$ cat src/rtl/uart_core_if.sv
`default_nettype none
// ============================================================================
// Module   : uart_core_if
// Brief    : Byte-stream side of uart_core. The TX valid/ready handshake and
//            the RX result strobe with its error flags.
// Revision : 1.0  initial release
// ============================================================================
interface uart_core_if #(
    parameter int DATA_BITS = 8
);
    logic [DATA_BITS-1:0] tx_data;
    logic                 tx_valid;
    logic                 tx_ready;
    logic                 tx_busy;
    logic [DATA_BITS-1:0] rx_data;
    logic                 rx_valid;
    logic                 rx_parity_err;
    logic                 rx_frame_err;

    // Producer/consumer side
    modport master (
        output tx_data, tx_valid,
        input  tx_ready, tx_busy, rx_data, rx_valid, rx_parity_err, rx_frame_err
    );

    // UART side
    modport slave (
        input  tx_data, tx_valid,
        output tx_ready, tx_busy, rx_data, rx_valid, rx_parity_err, rx_frame_err
    );
endinterface
`default_nettype wire

$ cat src/rtl/uart_core.sv
`default_nettype none
// ============================================================================
// Module   : uart_core
// Brief    : Single-clock full-duplex UART. TX has a valid/ready handshake
//            and supports back-to-back frames. RX samples mid-bit and checks
//            parity and the first stop bit. Optional internal loopback.
// Revision : 1.0  initial release
// ============================================================================
module uart_core #(
    parameter int CLOCKS_PER_BIT = 4,
    parameter int DATA_BITS      = 8,
    parameter int PARITY         = 0,
    parameter int STOP_BITS      = 1
) (
    input  wire logic     clk,
    input  wire logic     rst,
    uart_core_if.slave    bus,
    output logic          ser_tx,
    input  wire logic     ser_rx,
    input  wire logic     loopback
);

    localparam int                  c_BAUD_W    = $clog2(CLOCKS_PER_BIT);
    localparam logic [c_BAUD_W-1:0] c_BAUD_LAST = c_BAUD_W'(CLOCKS_PER_BIT - 1);
    localparam logic [c_BAUD_W-1:0] c_HALF_LAST = c_BAUD_W'(CLOCKS_PER_BIT / 2 - 1);
    localparam logic [c_BAUD_W-1:0] c_BAUD_ONE  = c_BAUD_W'(1);
    localparam logic [3:0]          c_DATA_LAST = 4'(DATA_BITS - 1);
    localparam logic [3:0]          c_STOP_LAST = 4'(STOP_BITS - 1);
    localparam logic                c_ODD       = 1'(PARITY == 1);

    // ------------------------------------------------------------------------
    // Transmitter
    // ------------------------------------------------------------------------
    localparam logic [2:0] c_TX_IDLE   = 3'd0;
    localparam logic [2:0] c_TX_START  = 3'd1;
    localparam logic [2:0] c_TX_DATA   = 3'd2;
    localparam logic [2:0] c_TX_PARITY = 3'd3;
    localparam logic [2:0] c_TX_STOP   = 3'd4;

    logic [2:0]           r_tx_state;
    logic [2:0]           w_tx_next;
    logic [c_BAUD_W-1:0]  r_tx_baud;
    logic [3:0]           r_tx_bit;
    logic [DATA_BITS-1:0] r_tx_shift;
    logic                 r_tx_par;
    logic                 w_tx_baud_done;
    logic                 w_tx_end;
    logic                 w_tx_ready;
    logic                 w_tx_accept;
    logic                 w_ser_tx;

    assign w_tx_baud_done = (r_tx_baud == c_BAUD_LAST);
    // Last cycle of the last stop bit: a new frame may be accepted here so
    // its start bit follows without an idle gap.
    assign w_tx_end       = (r_tx_state == c_TX_STOP) && w_tx_baud_done && (r_tx_bit == c_STOP_LAST);
    assign w_tx_ready     = !rst && ((r_tx_state == c_TX_IDLE) || w_tx_end);
    assign w_tx_accept    = bus.tx_valid && w_tx_ready;

    // TX state register
    always_ff @(posedge clk) begin
        if (rst) r_tx_state <= c_TX_IDLE;
        else     r_tx_state <= w_tx_next;
    end

    // TX next-state decode; each non-idle state advances on bit boundaries
    always_comb begin
        w_tx_next = r_tx_state;
        case (r_tx_state)
            c_TX_IDLE:   if (w_tx_accept) w_tx_next = c_TX_START;
            c_TX_START:  if (w_tx_baud_done) w_tx_next = c_TX_DATA;
            c_TX_DATA:   if (w_tx_baud_done && (r_tx_bit == c_DATA_LAST))
                             w_tx_next = (PARITY != 0) ? c_TX_PARITY : c_TX_STOP;
            c_TX_PARITY: if (w_tx_baud_done) w_tx_next = c_TX_STOP;
            c_TX_STOP:   if (w_tx_end) w_tx_next = w_tx_accept ? c_TX_START : c_TX_IDLE;
            default:     w_tx_next = c_TX_IDLE;
        endcase
    end

    // TX baud/bit counters and payload shift register
    always_ff @(posedge clk) begin
        if (rst) begin
            r_tx_baud  <= '0;
            r_tx_bit   <= '0;
            r_tx_shift <= '0;
            r_tx_par   <= 1'b0;
        end else begin
            if ((r_tx_state == c_TX_IDLE) || w_tx_baud_done) r_tx_baud <= '0;
            else                                              r_tx_baud <= r_tx_baud + c_BAUD_ONE;

            // Bit index restarts on every state change, counts data and stop bits
            if (w_tx_next != r_tx_state) r_tx_bit <= '0;
            else if (w_tx_baud_done)     r_tx_bit <= r_tx_bit + 4'd1;

            if (w_tx_accept) begin
                r_tx_shift <= bus.tx_data;
                r_tx_par   <= (^bus.tx_data) ^ c_ODD;
            end else if ((r_tx_state == c_TX_DATA) && w_tx_baud_done) begin
                r_tx_shift <= r_tx_shift >> 1;
            end
        end
    end

    // TX outputs: line level per state, idle high
    always_comb begin
        w_ser_tx = 1'b1;
        case (r_tx_state)
            c_TX_START:  w_ser_tx = 1'b0;
            c_TX_DATA:   w_ser_tx = r_tx_shift[0];
            c_TX_PARITY: w_ser_tx = r_tx_par;
            default:     w_ser_tx = 1'b1;
        endcase
    end

    assign ser_tx       = w_ser_tx;
    assign bus.tx_ready = w_tx_ready;
    assign bus.tx_busy  = (r_tx_state != c_TX_IDLE);

    // ------------------------------------------------------------------------
    // Receiver
    // ------------------------------------------------------------------------
    localparam logic [2:0] c_RX_IDLE      = 3'd0;
    localparam logic [2:0] c_RX_START     = 3'd1;
    localparam logic [2:0] c_RX_DATA      = 3'd2;
    localparam logic [2:0] c_RX_PARITY    = 3'd3;
    localparam logic [2:0] c_RX_STOP      = 3'd4;
    localparam logic [2:0] c_RX_WAIT_HIGH = 3'd5;

    logic                 r_sync1;
    logic                 r_sync2;
    logic                 w_rx_in;
    logic                 w_rx_s;
    logic [2:0]           r_rx_state;
    logic [2:0]           w_rx_next;
    logic [c_BAUD_W-1:0]  r_rx_baud;
    logic [3:0]           r_rx_bit;
    logic [DATA_BITS-1:0] r_rx_shift;
    logic                 r_rx_par_bit;
    logic                 w_rx_half;
    logic                 w_rx_full;
    logic                 w_rx_done;
    logic                 w_rx_par_err;
    logic                 w_rx_frame_err;
    logic                 r_rx_valid;
    logic [DATA_BITS-1:0] r_rx_data;
    logic                 r_rx_par_err;
    logic                 r_rx_frame_err;

    assign w_rx_in   = loopback ? w_ser_tx : ser_rx;
    assign w_rx_s    = r_sync2;
    assign w_rx_half = (r_rx_baud == c_HALF_LAST);
    assign w_rx_full = (r_rx_baud == c_BAUD_LAST);

    // Two-flop synchroniser; idles high so reset does not look like a start bit
    always_ff @(posedge clk) begin
        if (rst) begin
            r_sync1 <= 1'b1;
            r_sync2 <= 1'b1;
        end else begin
            r_sync1 <= w_rx_in;
            r_sync2 <= r_sync1;
        end
    end

    // RX state register
    always_ff @(posedge clk) begin
        if (rst) r_rx_state <= c_RX_IDLE;
        else     r_rx_state <= w_rx_next;
    end

    // RX next-state decode; the start bit is re-checked at its midpoint
    always_comb begin
        w_rx_next = r_rx_state;
        case (r_rx_state)
            c_RX_IDLE:      if (!w_rx_s) w_rx_next = c_RX_START;
            c_RX_START:     if (w_rx_half) w_rx_next = w_rx_s ? c_RX_IDLE : c_RX_DATA;
            c_RX_DATA:      if (w_rx_full && (r_rx_bit == c_DATA_LAST))
                                w_rx_next = (PARITY != 0) ? c_RX_PARITY : c_RX_STOP;
            c_RX_PARITY:    if (w_rx_full) w_rx_next = c_RX_STOP;
            c_RX_STOP:      if (w_rx_full) w_rx_next = w_rx_s ? c_RX_IDLE : c_RX_WAIT_HIGH;
            c_RX_WAIT_HIGH: if (w_rx_s) w_rx_next = c_RX_IDLE;
            default:        w_rx_next = c_RX_IDLE;
        endcase
    end

    // RX baud/bit counters, payload and parity capture
    always_ff @(posedge clk) begin
        if (rst) begin
            r_rx_baud    <= '0;
            r_rx_bit     <= '0;
            r_rx_shift   <= '0;
            r_rx_par_bit <= 1'b0;
        end else begin
            // Restarting on every state change re-aligns to each start edge
            if ((w_rx_next != r_rx_state) || w_rx_full ||
                (r_rx_state == c_RX_IDLE) || (r_rx_state == c_RX_WAIT_HIGH))
                r_rx_baud <= '0;
            else
                r_rx_baud <= r_rx_baud + c_BAUD_ONE;

            if (w_rx_next != r_rx_state)                   r_rx_bit <= '0;
            else if ((r_rx_state == c_RX_DATA) && w_rx_full) r_rx_bit <= r_rx_bit + 4'd1;

            if ((r_rx_state == c_RX_DATA) && w_rx_full)
                r_rx_shift <= {w_rx_s, r_rx_shift[DATA_BITS-1:1]};

            if ((r_rx_state == c_RX_PARITY) && w_rx_full)
                r_rx_par_bit <= w_rx_s;
        end
    end

    // RX outputs: frame-complete strobe and error evaluation at the stop sample
    always_comb begin
        w_rx_done      = (r_rx_state == c_RX_STOP) && w_rx_full;
        w_rx_par_err   = (PARITY != 0) && (r_rx_par_bit != ((^r_rx_shift) ^ c_ODD));
        w_rx_frame_err = !w_rx_s;
    end

    // RX result register: one-cycle pulse, data held between pulses
    always_ff @(posedge clk) begin
        if (rst) begin
            r_rx_valid     <= 1'b0;
            r_rx_data      <= '0;
            r_rx_par_err   <= 1'b0;
            r_rx_frame_err <= 1'b0;
        end else begin
            r_rx_valid     <= w_rx_done;
            r_rx_par_err   <= w_rx_done && w_rx_par_err;
            r_rx_frame_err <= w_rx_done && w_rx_frame_err;
            if (w_rx_done) r_rx_data <= r_rx_shift;
        end
    end

    assign bus.rx_valid      = r_rx_valid;
    assign bus.rx_data       = r_rx_data;
    assign bus.rx_parity_err = r_rx_par_err;
    assign bus.rx_frame_err  = r_rx_frame_err;

endmodule
`default_nettype wire

$ cat src/flat_wrapper.sv
// flat-port wrapper written by rule: the top's interface ports become plain ports
module uart_core_flat 
#(
    parameter int CLOCKS_PER_BIT = 4,
    parameter int DATA_BITS      = 8,
    parameter int PARITY         = 0,
    parameter int STOP_BITS      = 1
)
  (clk, rst, ser_tx, ser_rx, loopback, bus_tx_data, bus_tx_valid, bus_tx_ready, bus_tx_busy, bus_rx_data, bus_rx_valid, bus_rx_parity_err, bus_rx_frame_err);
  uart_core_if #(.DATA_BITS(DATA_BITS)) bus_i ();
  input  wire logic clk;
  input  wire logic rst;
  output logic ser_tx;
  input  wire logic ser_rx;
  input  wire logic loopback;
  input wire logic [$bits(bus_i.tx_data)-1:0] bus_tx_data;
  input wire logic [$bits(bus_i.tx_valid)-1:0] bus_tx_valid;
  output wire logic [$bits(bus_i.tx_ready)-1:0] bus_tx_ready;
  output wire logic [$bits(bus_i.tx_busy)-1:0] bus_tx_busy;
  output wire logic [$bits(bus_i.rx_data)-1:0] bus_rx_data;
  output wire logic [$bits(bus_i.rx_valid)-1:0] bus_rx_valid;
  output wire logic [$bits(bus_i.rx_parity_err)-1:0] bus_rx_parity_err;
  output wire logic [$bits(bus_i.rx_frame_err)-1:0] bus_rx_frame_err;
  assign bus_i.tx_data = bus_tx_data;
  assign bus_i.tx_valid = bus_tx_valid;
  assign bus_tx_ready = bus_i.tx_ready;
  assign bus_tx_busy = bus_i.tx_busy;
  assign bus_rx_data = bus_i.rx_data;
  assign bus_rx_valid = bus_i.rx_valid;
  assign bus_rx_parity_err = bus_i.rx_parity_err;
  assign bus_rx_frame_err = bus_i.rx_frame_err;
  uart_core #(.CLOCKS_PER_BIT(CLOCKS_PER_BIT), .DATA_BITS(DATA_BITS), .PARITY(PARITY), .STOP_BITS(STOP_BITS)) u_core (.clk(clk), .rst(rst), .bus(bus_i), .ser_tx(ser_tx), .ser_rx(ser_rx), .loopback(loopback));
endmodule
$ cat config.mk
export PLATFORM = asap7
export DESIGN_NAME = uart_core_flat
export DESIGN_NICKNAME = d
export VERILOG_FILES = /design/src/rtl/uart_core_if.sv /design/src/rtl/uart_core.sv /design/src/flat_wrapper.sv
export SDC_FILE = /design/constraint.sdc
export NUM_CORES = 1
export LEC_CHECK = 0
export ABC_AREA = 1
export BUFFER_PORTS_ARGS = -buffer_cell BUFx2_ASAP7_75t_R
export CAP_MARGIN = 20
export CORE_UTILIZATION = 61
export CORNER = TC
export CTS_BUF_LIST = BUFx4_ASAP7_75t_R
export CTS_CLUSTER_SIZE = 12
export DETAILED_ROUTE_END_ITERATION = 8
export PLACE_DENSITY = 0.83
export SLEW_MARGIN = 40
export SYNTH_ARGS = -nofsm -noshare
export SYNTH_HDL_FRONTEND = slang
export SYNTH_SLANG_ARGS = --single-unit
$ cat constraint.sdc
# times in ps, capacitances in fF
create_clock -name clk -period 330 [get_ports clk]
set_input_delay 49.5 -clock clk [delete_from_list [all_inputs] [get_ports clk]]
set_output_delay 49.5 -clock clk [all_outputs]
set_load 0.5 [all_outputs]
# Yosys cells after proc, flatten, opt, wreduce, memory -nomap -nowiden

Index checks and enable logic that the tools add are counted.

Register bits after elaboration: 47
Bits in latches: 0
Memory bits (writable): 0
ROM bits: 0
Bits of input ports: 13
Output and inout port bits: 14
Logic and storage cells: 81
Memories: 0

Add/sub/neg operators: 4
Multiply operators: 0
Div/mod/pow operators: 0
Magnitude comparators: 0
Equal/unequal tests: 16
Shift operators: 0
Multiplexer cells: 20
Bitwise gates (word level): 0
Reduce and logical (&&, ||, !) cells: 27

Operators by type and width:

| operator            | number |
|---|---|
| $mux 3              | 12 |
| $pmux 3 s6          | 1 |
| $mux 8              | 2 |
| $pmux 3 s5          | 1 |
| $eq 3x2->1 const B  | 4 |
| $logic_and 1x1->1   | 10 |
| $eq 3x3->1 const B  | 3 |
| $add 4x1->4 const B | 2 |
| $eq 4x3->1 const B  | 2 |
| $reduce_or 2->1     | 4 |
| $reduce_xor 8->1    | 1 |
| $eq 3x1->1 const B  | 2 |
| $logic_not 3->1     | 2 |
| $ne 3x3->1          | 2 |
| $logic_or 1x1->1    | 5 |
| $add 2x1->2 const B | 2 |
| $eq 2x2->1 const B  | 2 |
| $logic_not 4->1     | 1 |
| $pmux 1 s3          | 1 |
| $reduce_bool 3->1   | 1 |
| $eq 2x1->1 const B  | 1 |
| $logic_not 1->1     | 2 |
| $mux 1              | 2 |
| $mux 2              | 1 |
| $reduce_bool 2->1   | 1 |

# Longest topological paths before layout

Gate-level depths: netlist of the first run.

Depth after elaboration: 11
Gate-level depth with buffers: 9
Gate-level depth less buffers: 9

# Worst setup path after synthesis of the first run

OpenSTA, ideal clock, no wires.

Path kind: register to register
Start point: register u_core.r_tx_bit[1]
End point: register u_core.r_tx_shift[0]
Setup time: 20.7 ps
Data arrival time: 234.6 ps
Required time: 309.3 ps
Setup slack: 74.7 ps
Cell stages (with the launch flop): 9
Path buffers: 1
Period minus slack after synthesis: 255.3 ps
Cell sequence: DFFHQNx1 -> NAND2x1 -> NOR2x2 -> NAND3x2 -> AOI21x1 -> BUFx6f -> AOI21x1 -> NAND2x1 -> AOI21x1

Longest elaborated chain between the ends: 6
Elaborated cells on any way between the ends: 7
Those cells by class: mux (1); reduce/logical (6)

Ends and longest elaborated chain:

| item                                               | line               | text |
|---|---|---|
| start, declared                                    | uart_core.sv:43    | `logic [3:0] r_tx_bit;` |
| start signal, assigned                             | uart_core.sv:92    | `else if (w_tx_baud_done) r_tx_bit <= r_tx_bit + 4'd1;` |
| $logic_not 4->1 *                                  | uart_core.sv:55    | `assign w_tx_end = (r_tx_state == c_TX_STOP) && w_tx_baud_done && (r_tx_bit == c_STOP_LAST);` |
| $logic_and 1x1->1 *                                | uart_core.sv:55    |  |
| $logic_or 1x1->1 *                                 | uart_core.sv:56    | `assign w_tx_ready = !rst && ((r_tx_state == c_TX_IDLE) \|\| w_tx_end);` |
| $logic_and 1x1->1 *                                | uart_core.sv:56    |  |
| net bus_tx_ready                                   | flat_wrapper.sv:18 | `output wire logic [$bits(bus_i.tx_ready)-1:0] bus_tx_ready;` |
| $logic_and 1x1->1 *                                | uart_core.sv:57    | `assign w_tx_accept = bus.tx_valid && w_tx_ready;` |
| $mux 8 / $reduce_bool 2->1 (equally long branches) | -                  |  |
| end signal, assigned                               | uart_core.sv:95    | `r_tx_shift <= bus.tx_data;` |
| end signal, assigned                               | uart_core.sv:98    | `r_tx_shift <= r_tx_shift >> 1;` |
| end, declared                                      | uart_core.sv:44    | `logic [DATA_BITS-1:0] r_tx_shift;` |

Mark *: on every way through the listed nets, which the timed path passes. The rest lies on a longest branch.
A chain may end at the register's enable or synchronous reset.

# Worst setup path in the final report of the first run

Start point: register u_core.r_tx_state[2]
End point: output port ser_tx

Longest elaborated chain between the ends: 2
Elaborated cells on any way between the ends: 4
Those cells by class: eq/ne (3); mux (1)

Ends and longest elaborated chain:

| item                                            | line               | text |
|---|---|---|
| start, declared                                 | uart_core.sv:40    | `logic [2:0] r_tx_state;` |
| start signal, assigned                          | uart_core.sv:61    | `if (rst) r_tx_state <= c_TX_IDLE;` |
| start signal, assigned                          | uart_core.sv:62    | `else r_tx_state <= w_tx_next;` |
| $eq 3x2->1 / $eq 3x1->1 (equally long branches) | uart_core.sv:106   | `case (r_tx_state)` |
| $pmux 1 s3 *                                    | uart_core.sv:106   |  |
| end, declared                                   | flat_wrapper.sv:13 | `output logic ser_tx;` |

Mark *: on every way between the ends. The rest lies on a longest branch, timed or not.

==> results of run 1 <==
-- cells in the final DEF (no fill, tap or decap), types with 8 or more instances in the layout --
master / Yosys / routed
AO21x1: 11 / 11
OA21x2: 28 / 28
XOR2x2: 8 / 8
NAND2x1: 26 / 26
AND3x1: 8 / 8
AOI21x1: 22 / 22
BUFx2: 6 / 25
NOR2x1: 25 / 25
INVx1: 47 / 47
OAI21x1: 13 / 13
DFFHQNx1: 47 / 46
-- flip-flops by register name, summed over array words and instances (netlist names) --
register	flops
u_core.bus.rx_data	8
u_core.bus.rx_frame_err	1
u_core.bus.rx_valid	1
u_core.r_rx_baud	2
u_core.r_rx_bit	4
u_core.r_rx_shift	8
u_core.r_rx_state	3
u_core.r_sync1	1
u_core.r_sync2	1
u_core.r_tx_baud	2
u_core.r_tx_bit	4
u_core.r_tx_par	1
u_core.r_tx_shift	8
u_core.r_tx_state	3
-- final timing paths --
path	start	end	slack (ps)
worst min register to register	u_core.r_sync1	u_core.r_sync2	41
worst max-delay path	u_core.r_tx_state[2]	ser_tx	31
worst max register to register	u_core.r_tx_baud[0]	u_core.r_tx_shift[2]	50
worst min-delay path	loopback	u_core.r_sync1	12
-- layout make-up --
cell class / instances / share of cell area
Clock buffer: 5 / 0.0121
Clock inverter: 3 / 0.0114
Sequential cell: 47 / 0.325
Inverter: 54 / 0.0612
Multi-Input combinational cell: 186 / 0.491
Tap cell: 58 / 0.0401
Timing Repair Buffer: 32 / 0.0577
Tie cell: 1 / 0.00104
-- metal layers --
metal  vias to the layer above  track usage
M7                           -            0
M5                           0       0.0259
M6                           0            0
M1                        1002            -
M2                        1256        0.164
M4                          21       0.0215
M3                          72        0.145
-- synth_stat cells, drive strengths merged (6+ instances only) --
library cell  instances
INV                  54
OAI21                13
NAND3                 7
BUF                  11
AND2                  7
NOR3                  7
OA21                 28
XOR2                  8
AOI21                22
XNOR2                 6
AO21                 11
NOR2                 28
NAND2                29
AND3                  8
DFFHQN               47
-- report_power, final --
group	internal (µW)	leakage, µW	switching (µW)
Combinational	20.6	0.0269	25.7
Clock	32.7	0.000918	60.8
Sequential	173	0.0104	2.94
-- repair_timing --
item,4_1_cts,5_1_grt
setup endpoints to repair,1,0
setup buffers,4,0
resized for setup,1,0
-- cells by family (layout without fill, tap and decap cells) --
| logic type | count (synthesis) | after routing | share of synthesized area |
|---|---|---|---|
| AOI/OAI and AO/OA | 82 | 82 | 0.238 |
| xor gates and xnor gates | 14 | 14 | 0.0588 |
| buffers and inverters | 65 | 94 | 0.0974 |
| DFF | 47 | 47 | 0.359 |
| other | 1 | 1 | 0.00115 |
| and+or+nand+nor | 90 | 90 | 0.246 |
-- per-stage QoR --
stage / hold WS (ps) / power [µW] / utilization / setup slack, ps
final: 12.0 / 316 / 0.683 / 30.7
after global routing: 10.2 / 323 / 0.683 / 20.7
after CTS: 10.6 / 317 / 0.683 / 28.1
after detailed placement: 46.4 / 229 / 0.661 / 45.3
after global placement: 46.1 / 228 / 0.661 / 49.7
after floorplan: 45.7 / 223 / - / 74.7
-- worst reg2reg max path, stage by stage, from the launching register on --
cell and delay, ps:
DFFHQNx1 68, INVx3 14, NAND2x2 29, INVx6 17
NAND3x2 23, AOI21x1 17, BUFx3 32, AOI21x1 36
NAND2x1 18, AOI21x1 13
==> flow_metrics.py, run 1 <==
metrics = {
    "yosys": {
        "ys_async_sr_fraction": 0,
        "synth_sequential_area_ratio": 0.359,
        "synth_top_flop_cell": "DFFHQNx1",
        "synth_largest_area_cell": "DFFHQNx1",
        "synth.ff_latch_count": 47,
        "synthesis.area_per_instance_um2": 0.128,
        "synth.distinct_cells": 34,
        "synth_top_area_frac": 0.359,
        "synthesis.area_um2": 38.2,
        "ys_warn_count": 1,
        "synth_nets": 312,
        "synthesis.instances": 299,
        "ys_top_cells_by_area": "DFFHQNx1 (36%), OA21x2 (7.5%), AOI21x1 (6.7%)",
    },
    "floorplanning": {
        "core.rowCount": 29,
        "initial_utilization": 0.618,
        "core_um2": 61.7,
        "top_level_ports": 27,
        "die_width_um": 9.91,
        "dieArea_um2": 98.2,
        "die-height_um": 9.91,
    },
    "grt": {
        "grt_pass1_wl_um": 948,
        "gr-total-overflow": 0,
        "grt_max_degree": 24,
        "first_global_vias": 2308,
        "grt.total_usage": 0.0730,
    },
    "sta": {
        "timing.setup.tns_ps": 0,
        "hold_viol": 0,
        "max-slew-margin-rel": 0.772,
        "fmaxAchievable_ghz": 3.34,
        "rsz0062_at_grt": "no",
        "skew_ps": 4.16,
        "slew_violations": 0,
        "report.final.setup_viol": 0,
        "transition_time_at_the_pin_with_the_least_slew_margin_ps": 72.8,
        "min_period_over_period": 0.907,
        "layout_min_cycle_time_ps": 299,
    },
    "layout": {
        "count_of_fill_cells_added_during_filler_insertion": 323,
        "num-nets-final": 340,
        "area_taken_by_multi_input_logic_gates_um2": 20.7,
        "area.sequential_um2": 13.7,
        "post-route-cell-area_um2": 42.2,
        "antenna_cells": 0,
        "post_route_cells_drive_above_1_share": 0.329,
        "final_non_filler_cell_total": 386,
        "synthToLayoutAreaGrowth_pct": 10.5,
    },
    "routing": {
        "post_drt_via_cell_ratio": 6.09,
        "maxUsedRoutingLayer": "M5",
        "ant_nets": 0,
        "wl_m2_um": 230,
        "route.detailed.drc": 0,
        "post_detailed_route_wirelength_per_cell_um": 1.42,
        "detailed_route_iter0_violations": 47,
        "vias": 2351,
        "finalWirelength_um": 548,
        "m4_wirelength_um": 34,
        "m3_wirelength_um": 263,
        "drt_pass1_iterations": 3,
    },
    "place": {
        "postPlaceCellArea_um2": 40.8,
        "detailed_place_hpwl_um": 425,
        "dp_cells": 374,
        "gp_routability_congestion": 0.520,
        "port-buffer-count": 25,
    },
    "clock_network": {
        "cts.sinks": 47,
        "cts_root_buffer": "BUFx4",
        "worst_skew_pair.late_latency_ps": 59,
        "cts_max_level": 2,
        "cts_hold_buffers": 0,
        "clk_transition_reported_paths_ps": 28,
        "clockBufferDepth": 2,
        "tritoncts": "done",
        "cts_buffer_count": 5,
    },
    "setup_path": {
        "critical-path-max-stage-delay_ps": 85,
        "crit_cells": 5,
        "worstRegToRegCells": 9,
        "critical_path.n_buffers_inverters": 3,
        "timing.setup.critical_path_class": "flip-flop to output port",
        "worstPathRequired_ps": 281,
        "path_cells": "INVx3 > NOR2x1 > INVx1 > AO32x1 > BUFx2",
        "timing.critical_path.to_type": "output port",
        "critical_path.max_fanout": 6,
        "worst_path_dominant_cell_family": "flip-flops",
        "cpMaxStageDelayCell": "DFFHQNx2",
        "setup.worst_path.start_class": "flip-flop",
        "worst-endpoint-arrival_ps": 250,
    },
    "pwr": {
        "p_per_area_nw_per_um2": 7490,
        "power.leakage_uw": 0.0382,
        "vdd_ir_drop_max_mv": 1.89,
    },
    "status": {
        "outcome": "finished, final reports clean",
    },
    "flow_run": {
        "cap_violations": 0,
    },
    "hold_path": {
        "hp_class": "input port to flip-flop",
        "hold-path-cell-count": 2,
    },
}
No activity file was read; power rests on OpenSTA's default activity.
==> inputs of run 2 (changes only) <==
- PLACE_DENSITY: 0.83 -> 0.88
==> run 2 against run 1 <==
Critical endpoint unchanged. Total power rose by 0.43%. Sequential share of layout area rose by 0.15 points. Clock-buffer cell count did not move. Highest routed layer unchanged. Sequential power barely moved. Clock skew rose by 0.071 ps. Design area fell by 0.45%. Via count rose by 4.3%. Non-clock buffer count did not move. Core utilization fell by 0.31 points. Maximum frequency fell by 0.97%. Clock power rose by 0.7%.
==> flow_metrics.py, run 2 (same netlist as run 1, synthesis figures left out) <==
metrics = {
    "routing": {
        "post_detailed_route_wirelength_per_cell_um": 1.49,
        "detailed_route_iter0_violations": 24,
        "route.detailed.drc": 0,
        "drt_pass1_iterations": 2,
        "ant_nets": 0,
        "vias": 2452,
        "post_drt_via_cell_ratio": 6.35,
        "finalWirelength_um": 574,
    },
    "floorplanning": {
        "dieArea_um2": 98.2,
        "core_um2": 61.7,
        "initial_utilization": 0.618,
        "core.rowCount": 29,
        "die_width_um": 9.91,
        "die-height_um": 9.91,
        "top_level_ports": 27,
    },
    "setup_path": {
        "timing.setup.critical_path_class": "flip-flop to output port",
        "critical_path.max_fanout": 6,
        "worst-endpoint-arrival_ps": 253,
        "worstRegToRegCells": 9,
        "worstPathRequired_ps": 281,
        "timing.critical_path.to_type": "output port",
        "setup.worst_path.start_class": "flip-flop",
    },
    "sta": {
        "slew_violations": 0,
        "fmaxAchievable_ghz": 3.31,
        "report.final.setup_viol": 0,
        "transition_time_at_the_pin_with_the_least_slew_margin_ps": 75.6,
        "skew_ps": 4.23,
        "min_hold_slack_ps": 10.4,
        "max-slew-margin-rel": 0.764,
        "timing.setup.tns_ps": 0,
        "worst_setup_slack_final_ps": 27.8,
        "min_period_over_period": 0.916,
        "rsz0062_at_grt": "no",
        "hold_viol": 0,
        "layout_min_cycle_time_ps": 302,
    },
    "place": {
        "port-buffer-count": 25,
        "detailed_place_hpwl_um": 442,
        "gp_routability_congestion": 0.522,
        "placement_stage_worst_setup_slack_ps": 43.5,
    },
    "status": {
        "outcome": "finished, final reports clean",
    },
    "clock_network": {
        "cts_buffer_count": 5,
        "cts.sinks": 47,
        "clockBufferDepth": 2,
        "tritoncts": "done",
        "cts_root_buffer": "BUFx4",
        "worst_skew_pair.late_latency_ps": 59,
        "clk_transition_reported_paths_ps": 30,
        "cts_max_level": 2,
        "cts_hold_buffers": 0,
    },
    "layout": {
        "post_route_cells_drive_above_1_share": 0.329,
        "antenna_cells": 0,
        "mostFrequentLayoutCells": "INVx1 (47), DFFHQNx1 (46), OA21x2 (28)",
        "synthToLayoutAreaGrowth_pct": 9.97,
        "final_common_cell": "INVx1",
        "count_of_fill_cells_added_during_filler_insertion": 320,
        "num-nets-final": 340,
    },
    "grt": {
        "grt.total_usage": 0.0753,
        "grt_pass1_wl_um": 975,
        "first_global_vias": 2312,
        "gr-total-overflow": 0,
        "grt_max_degree": 17,
    },
    "flow_run": {
        "cap_violations": 0,
    },
    "pwr": {
        "power.leakage_uw": 0.0381,
        "p_per_area_nw_per_um2": 7550,
        "overall_power_of_the_completed_layout_uw": 317,
        "vdd_ir_drop_max_mv": 2.42,
    },
    "hold_path": {
        "hold-path-cell-count": 2,
        "hp_class": "input port to flip-flop",
    },
}
run 2: cell types whose count changed in the layout (fill, tap and decap cells not counted), sizes merged:
cell / change
CKINVDC: -1
INV: +1
run 2: final cells by class:
cell class | count | area (µm²) | area share
multi-input cells | 186 | 20.7 | 0.493
flip-flops and latches | 47 | 13.7 | 0.327
inverters | 54 | 2.58 | 0.0615
repair buffers | 32 | 2.43 | 0.0580
well taps | 58 | 1.69 | 0.0403
clock buffers | 5 | 0.510 | 0.0122
clock inverters | 3 | 0.292 | 0.00695
tie cells | 1 | 0.0437 | 0.00104
run 2: report_power, final:
part	switching (µW)	internal, µW
combinational	26.2	20.8
sequential	2.92	173
clock	61.0	33.1
total	90.2	227
run 2: per-layer routing:
metal,vias up,GRT usage,wire length [µm]
M6,0,0,0
M7,-,0,0
M4,22,0.0211,43
M1,1002,-,-
M2,1321,0.164,224
M3,107,0.157,288
M5,0,0.0224,17
run 2: critical path, cell delays in order, from the launching register on:
cell and delay (ps):
DFFHQNx2 85, INVx3 22, NOR2x1 17, INVx1 16
AO32x1 33, BUFx2 21
run 2: repair_timing:
item / CTS / global route
gates resized for setup: 1 / 0
setup buffers: 3 / 0
setup endpoints to repair: 1 / 0
run 2: worst paths after layout:
kind	start	endpoint	slack [ps]
setup / recovery	u_core.r_tx_state[2]	ser_tx	28
hold / removal	loopback	u_core.r_sync1	10
setup reg to reg	u_core.r_tx_baud[0]	u_core.r_tx_shift[6]	46
hold reg to reg	u_core.r_sync1	u_core.r_sync2	44
run 2: through the flow:
step | instance area, µm² | std cells | utilization
global route | 42.0 | 386 | 0.680
global placement | 40.9 | 375 | 0.662
floorplan | 38.2 | 299 | -
finish | 42.0 | 386 | 0.680
detailed placement | 40.9 | 375 | 0.662
CTS | 42.0 | 386 | 0.680
==> inputs of run 3 (changes only) <==
- CORE_ASPECT_RATIO: unset -> 0.7
==> run 3 against run 2 <==
Sequential power about the same. Register-to-register slack got worse by 4 ps. Global-route usage barely moved. Maximum frequency decreased by 0.48%. Clock skew decreased by 0.72 ps. Sequential share of layout area up 0.23 points. Critical path depth rose by 1. Final cell count down 2.6%. Non-clock buffer count did not move. Total power up 0.12%.
==> flow_metrics.py, run 3 (same netlist as run 1, synthesis figures left out) <==
metrics = {
    "layout": {
        "post-route-cell-area_um2": 41.7,
        "finish.utilization": 0.685,
        "synthToLayoutAreaGrowth_pct": 9.21,
        "post_route_cells_drive_above_1_share": 0.329,
        "final_common_cell": "INVx1",
        "count_of_fill_cells_added_during_filler_insertion": 307,
        "num-nets-final": 340,
        "final_non_filler_cell_total": 376,
        "antenna_cells": 0,
        "mostFrequentLayoutCells": "INVx1 (47), DFFHQNx1 (46), OA21x2 (28)",
    },
    "floorplanning": {
        "die-height_um": 8.62,
        "die_width_um": 11.5,
        "core_um2": 60.9,
        "top_level_ports": 27,
        "initial_utilization": 0.627,
        "core.rowCount": 24,
        "dieArea_um2": 98.7,
    },
    "pwr": {
        "power.leakage_uw": 0.0382,
        "vdd_ir_drop_max_mv": 2.62,
        "p_per_area_nw_per_um2": 7610,
    },
    "place": {
        "port-buffer-count": 25,
        "gp_routability_congestion": 0.518,
        "dp_cells": 364,
        "placement_stage_worst_setup_slack_ps": 41.7,
        "postPlaceCellArea_um2": 40.5,
        "detailed_place_hpwl_um": 461,
    },
    "sta": {
        "worst_setup_slack_final_ps": 26.3,
        "skew_ps": 3.51,
        "report.final.setup_viol": 0,
        "max-slew-margin-rel": 0.725,
        "fmaxAchievable_ghz": 3.29,
        "hold_viol": 0,
        "min_period_over_period": 0.920,
        "rsz0062_at_grt": "no",
        "timing.setup.tns_ps": 0,
        "slew_violations": 0,
        "transition_time_at_the_pin_with_the_least_slew_margin_ps": 88.2,
        "layout_min_cycle_time_ps": 304,
    },
    "setup_path": {
        "setup.worst_path.start_class": "flip-flop",
        "timing.critical_path.to_type": "output port",
        "timing.setup.critical_path_class": "flip-flop to output port",
        "worst-endpoint-arrival_ps": 254,
        "worstPathRequired_ps": 281,
        "critical_path.max_fanout": 6,
    },
    "routing": {
        "m3_wirelength_um": 275,
        "ant_nets": 0,
        "post_drt_via_cell_ratio": 6.46,
        "route.detailed.drc": 0,
        "wl_m2_um": 251,
        "m4_wirelength_um": 53,
        "finalWirelength_um": 594,
        "vias": 2430,
        "drt_pass1_iterations": 2,
        "post_detailed_route_wirelength_per_cell_um": 1.58,
        "detailed_route_iter0_violations": 60,
    },
    "flow_run": {
        "cap_violations": 0,
    },
    "status": {
        "outcome": "finished, final reports clean",
    },
    "grt": {
        "grt_pass1_wl_um": 984,
        "grt_max_degree": 17,
        "first_global_vias": 2277,
        "grt.total_usage": 0.0758,
        "gr-total-overflow": 0,
    },
    "clock_network": {
        "tritoncts": "done",
        "clockBufferDepth": 2,
        "clk_transition_reported_paths_ps": 28,
        "cts_buffer_count": 5,
        "cts_root_buffer": "BUFx4",
        "cts_hold_buffers": 0,
        "worst_skew_pair.late_latency_ps": 59,
        "cts_max_level": 2,
        "cts.sinks": 47,
    },
    "hold_path": {
        "hp_class": "input port to flip-flop",
    },
}
-- run 3: cell count changes in the layout (fill, tap and decap cells not counted) --
cell and change:
INVx3 +1, INVx6 +1, INVx4 -1, INVx5 -1
-- run 3: worst max-delay path, cell delays in order (launching register included) --
cell and delay [ps]:
DFFHQNx1 68, INVx3 14, NAND2x2 29, INVx6 16, NAND3x2 22, AOI21x1 17
BUFx2 26
-- run 3: power by group --
part | switching [µW] | internal, µW | leakage (µW)
registers | 2.93 | 173 | 0.0104
logic | 26.5 | 20.6 | 0.0269
clock network | 61.3 | 33.1 | 0.000955
-- run 3: path summary, 6_finish.rpt --
check / from / end / slack, ps / cells after the start
worst max register to register: u_core.r_tx_baud[0] / u_core.r_tx_shift[2] / 42 / 9
worst min register to register: u_core.r_sync1 / u_core.r_sync2 / 45 / 1
worst min-delay path: loopback / u_core.r_sync1 / 9 / 2
worst max-delay path: u_core.r_tx_baud[0] / bus_tx_ready / 26 / 6
-- run 3: through the flow --
step / power, µW / hold WS [ps]
finish: 317 / 8.75
global route: 324 / 6.29
CTS: 318 / 7.74
detailed placement: 229 / 46.2
global placement: 229 / 46.2
floorplan: 223 / 45.7
-- run 3: final cells by class --
type | count | area, µm² | area share
multi-input combinational | 186 | 20.7 | 0.497
inverter | 54 | 2.58 | 0.0619
tap | 48 | 1.40 | 0.0336
sequential | 47 | 13.7 | 0.329
clock inverter | 3 | 0.292 | 0.00700
clock buffer | 5 | 0.510 | 0.0122
timing repair buffer | 32 | 2.43 | 0.0584
tie | 1 | 0.0437 | 0.00105
-- run 3: timing repair --
item / in CTS / in global routing
setup endpoints to repair: 1 / 0
setup buffers: 4 / 0
gates resized for setup: 1 / 0
hold endpoints to repair: 0 / 0
-- run 3: metal layers --
| layer | track usage | vias up | share of wire |
|---|---|---|---|
| M1 | - | 1002 | - |
| M2 | 0.181 | 1292 | 0.42 |
| M3 | 0.141 | 117 | 0.46 |
| M4 | 0.0227 | 19 | 0.089 |
| M5 | 0.0241 | 0 | 0.024 |
| M6 | 0 | 0 | 0 |
| M7 | 0 | - | 0 |
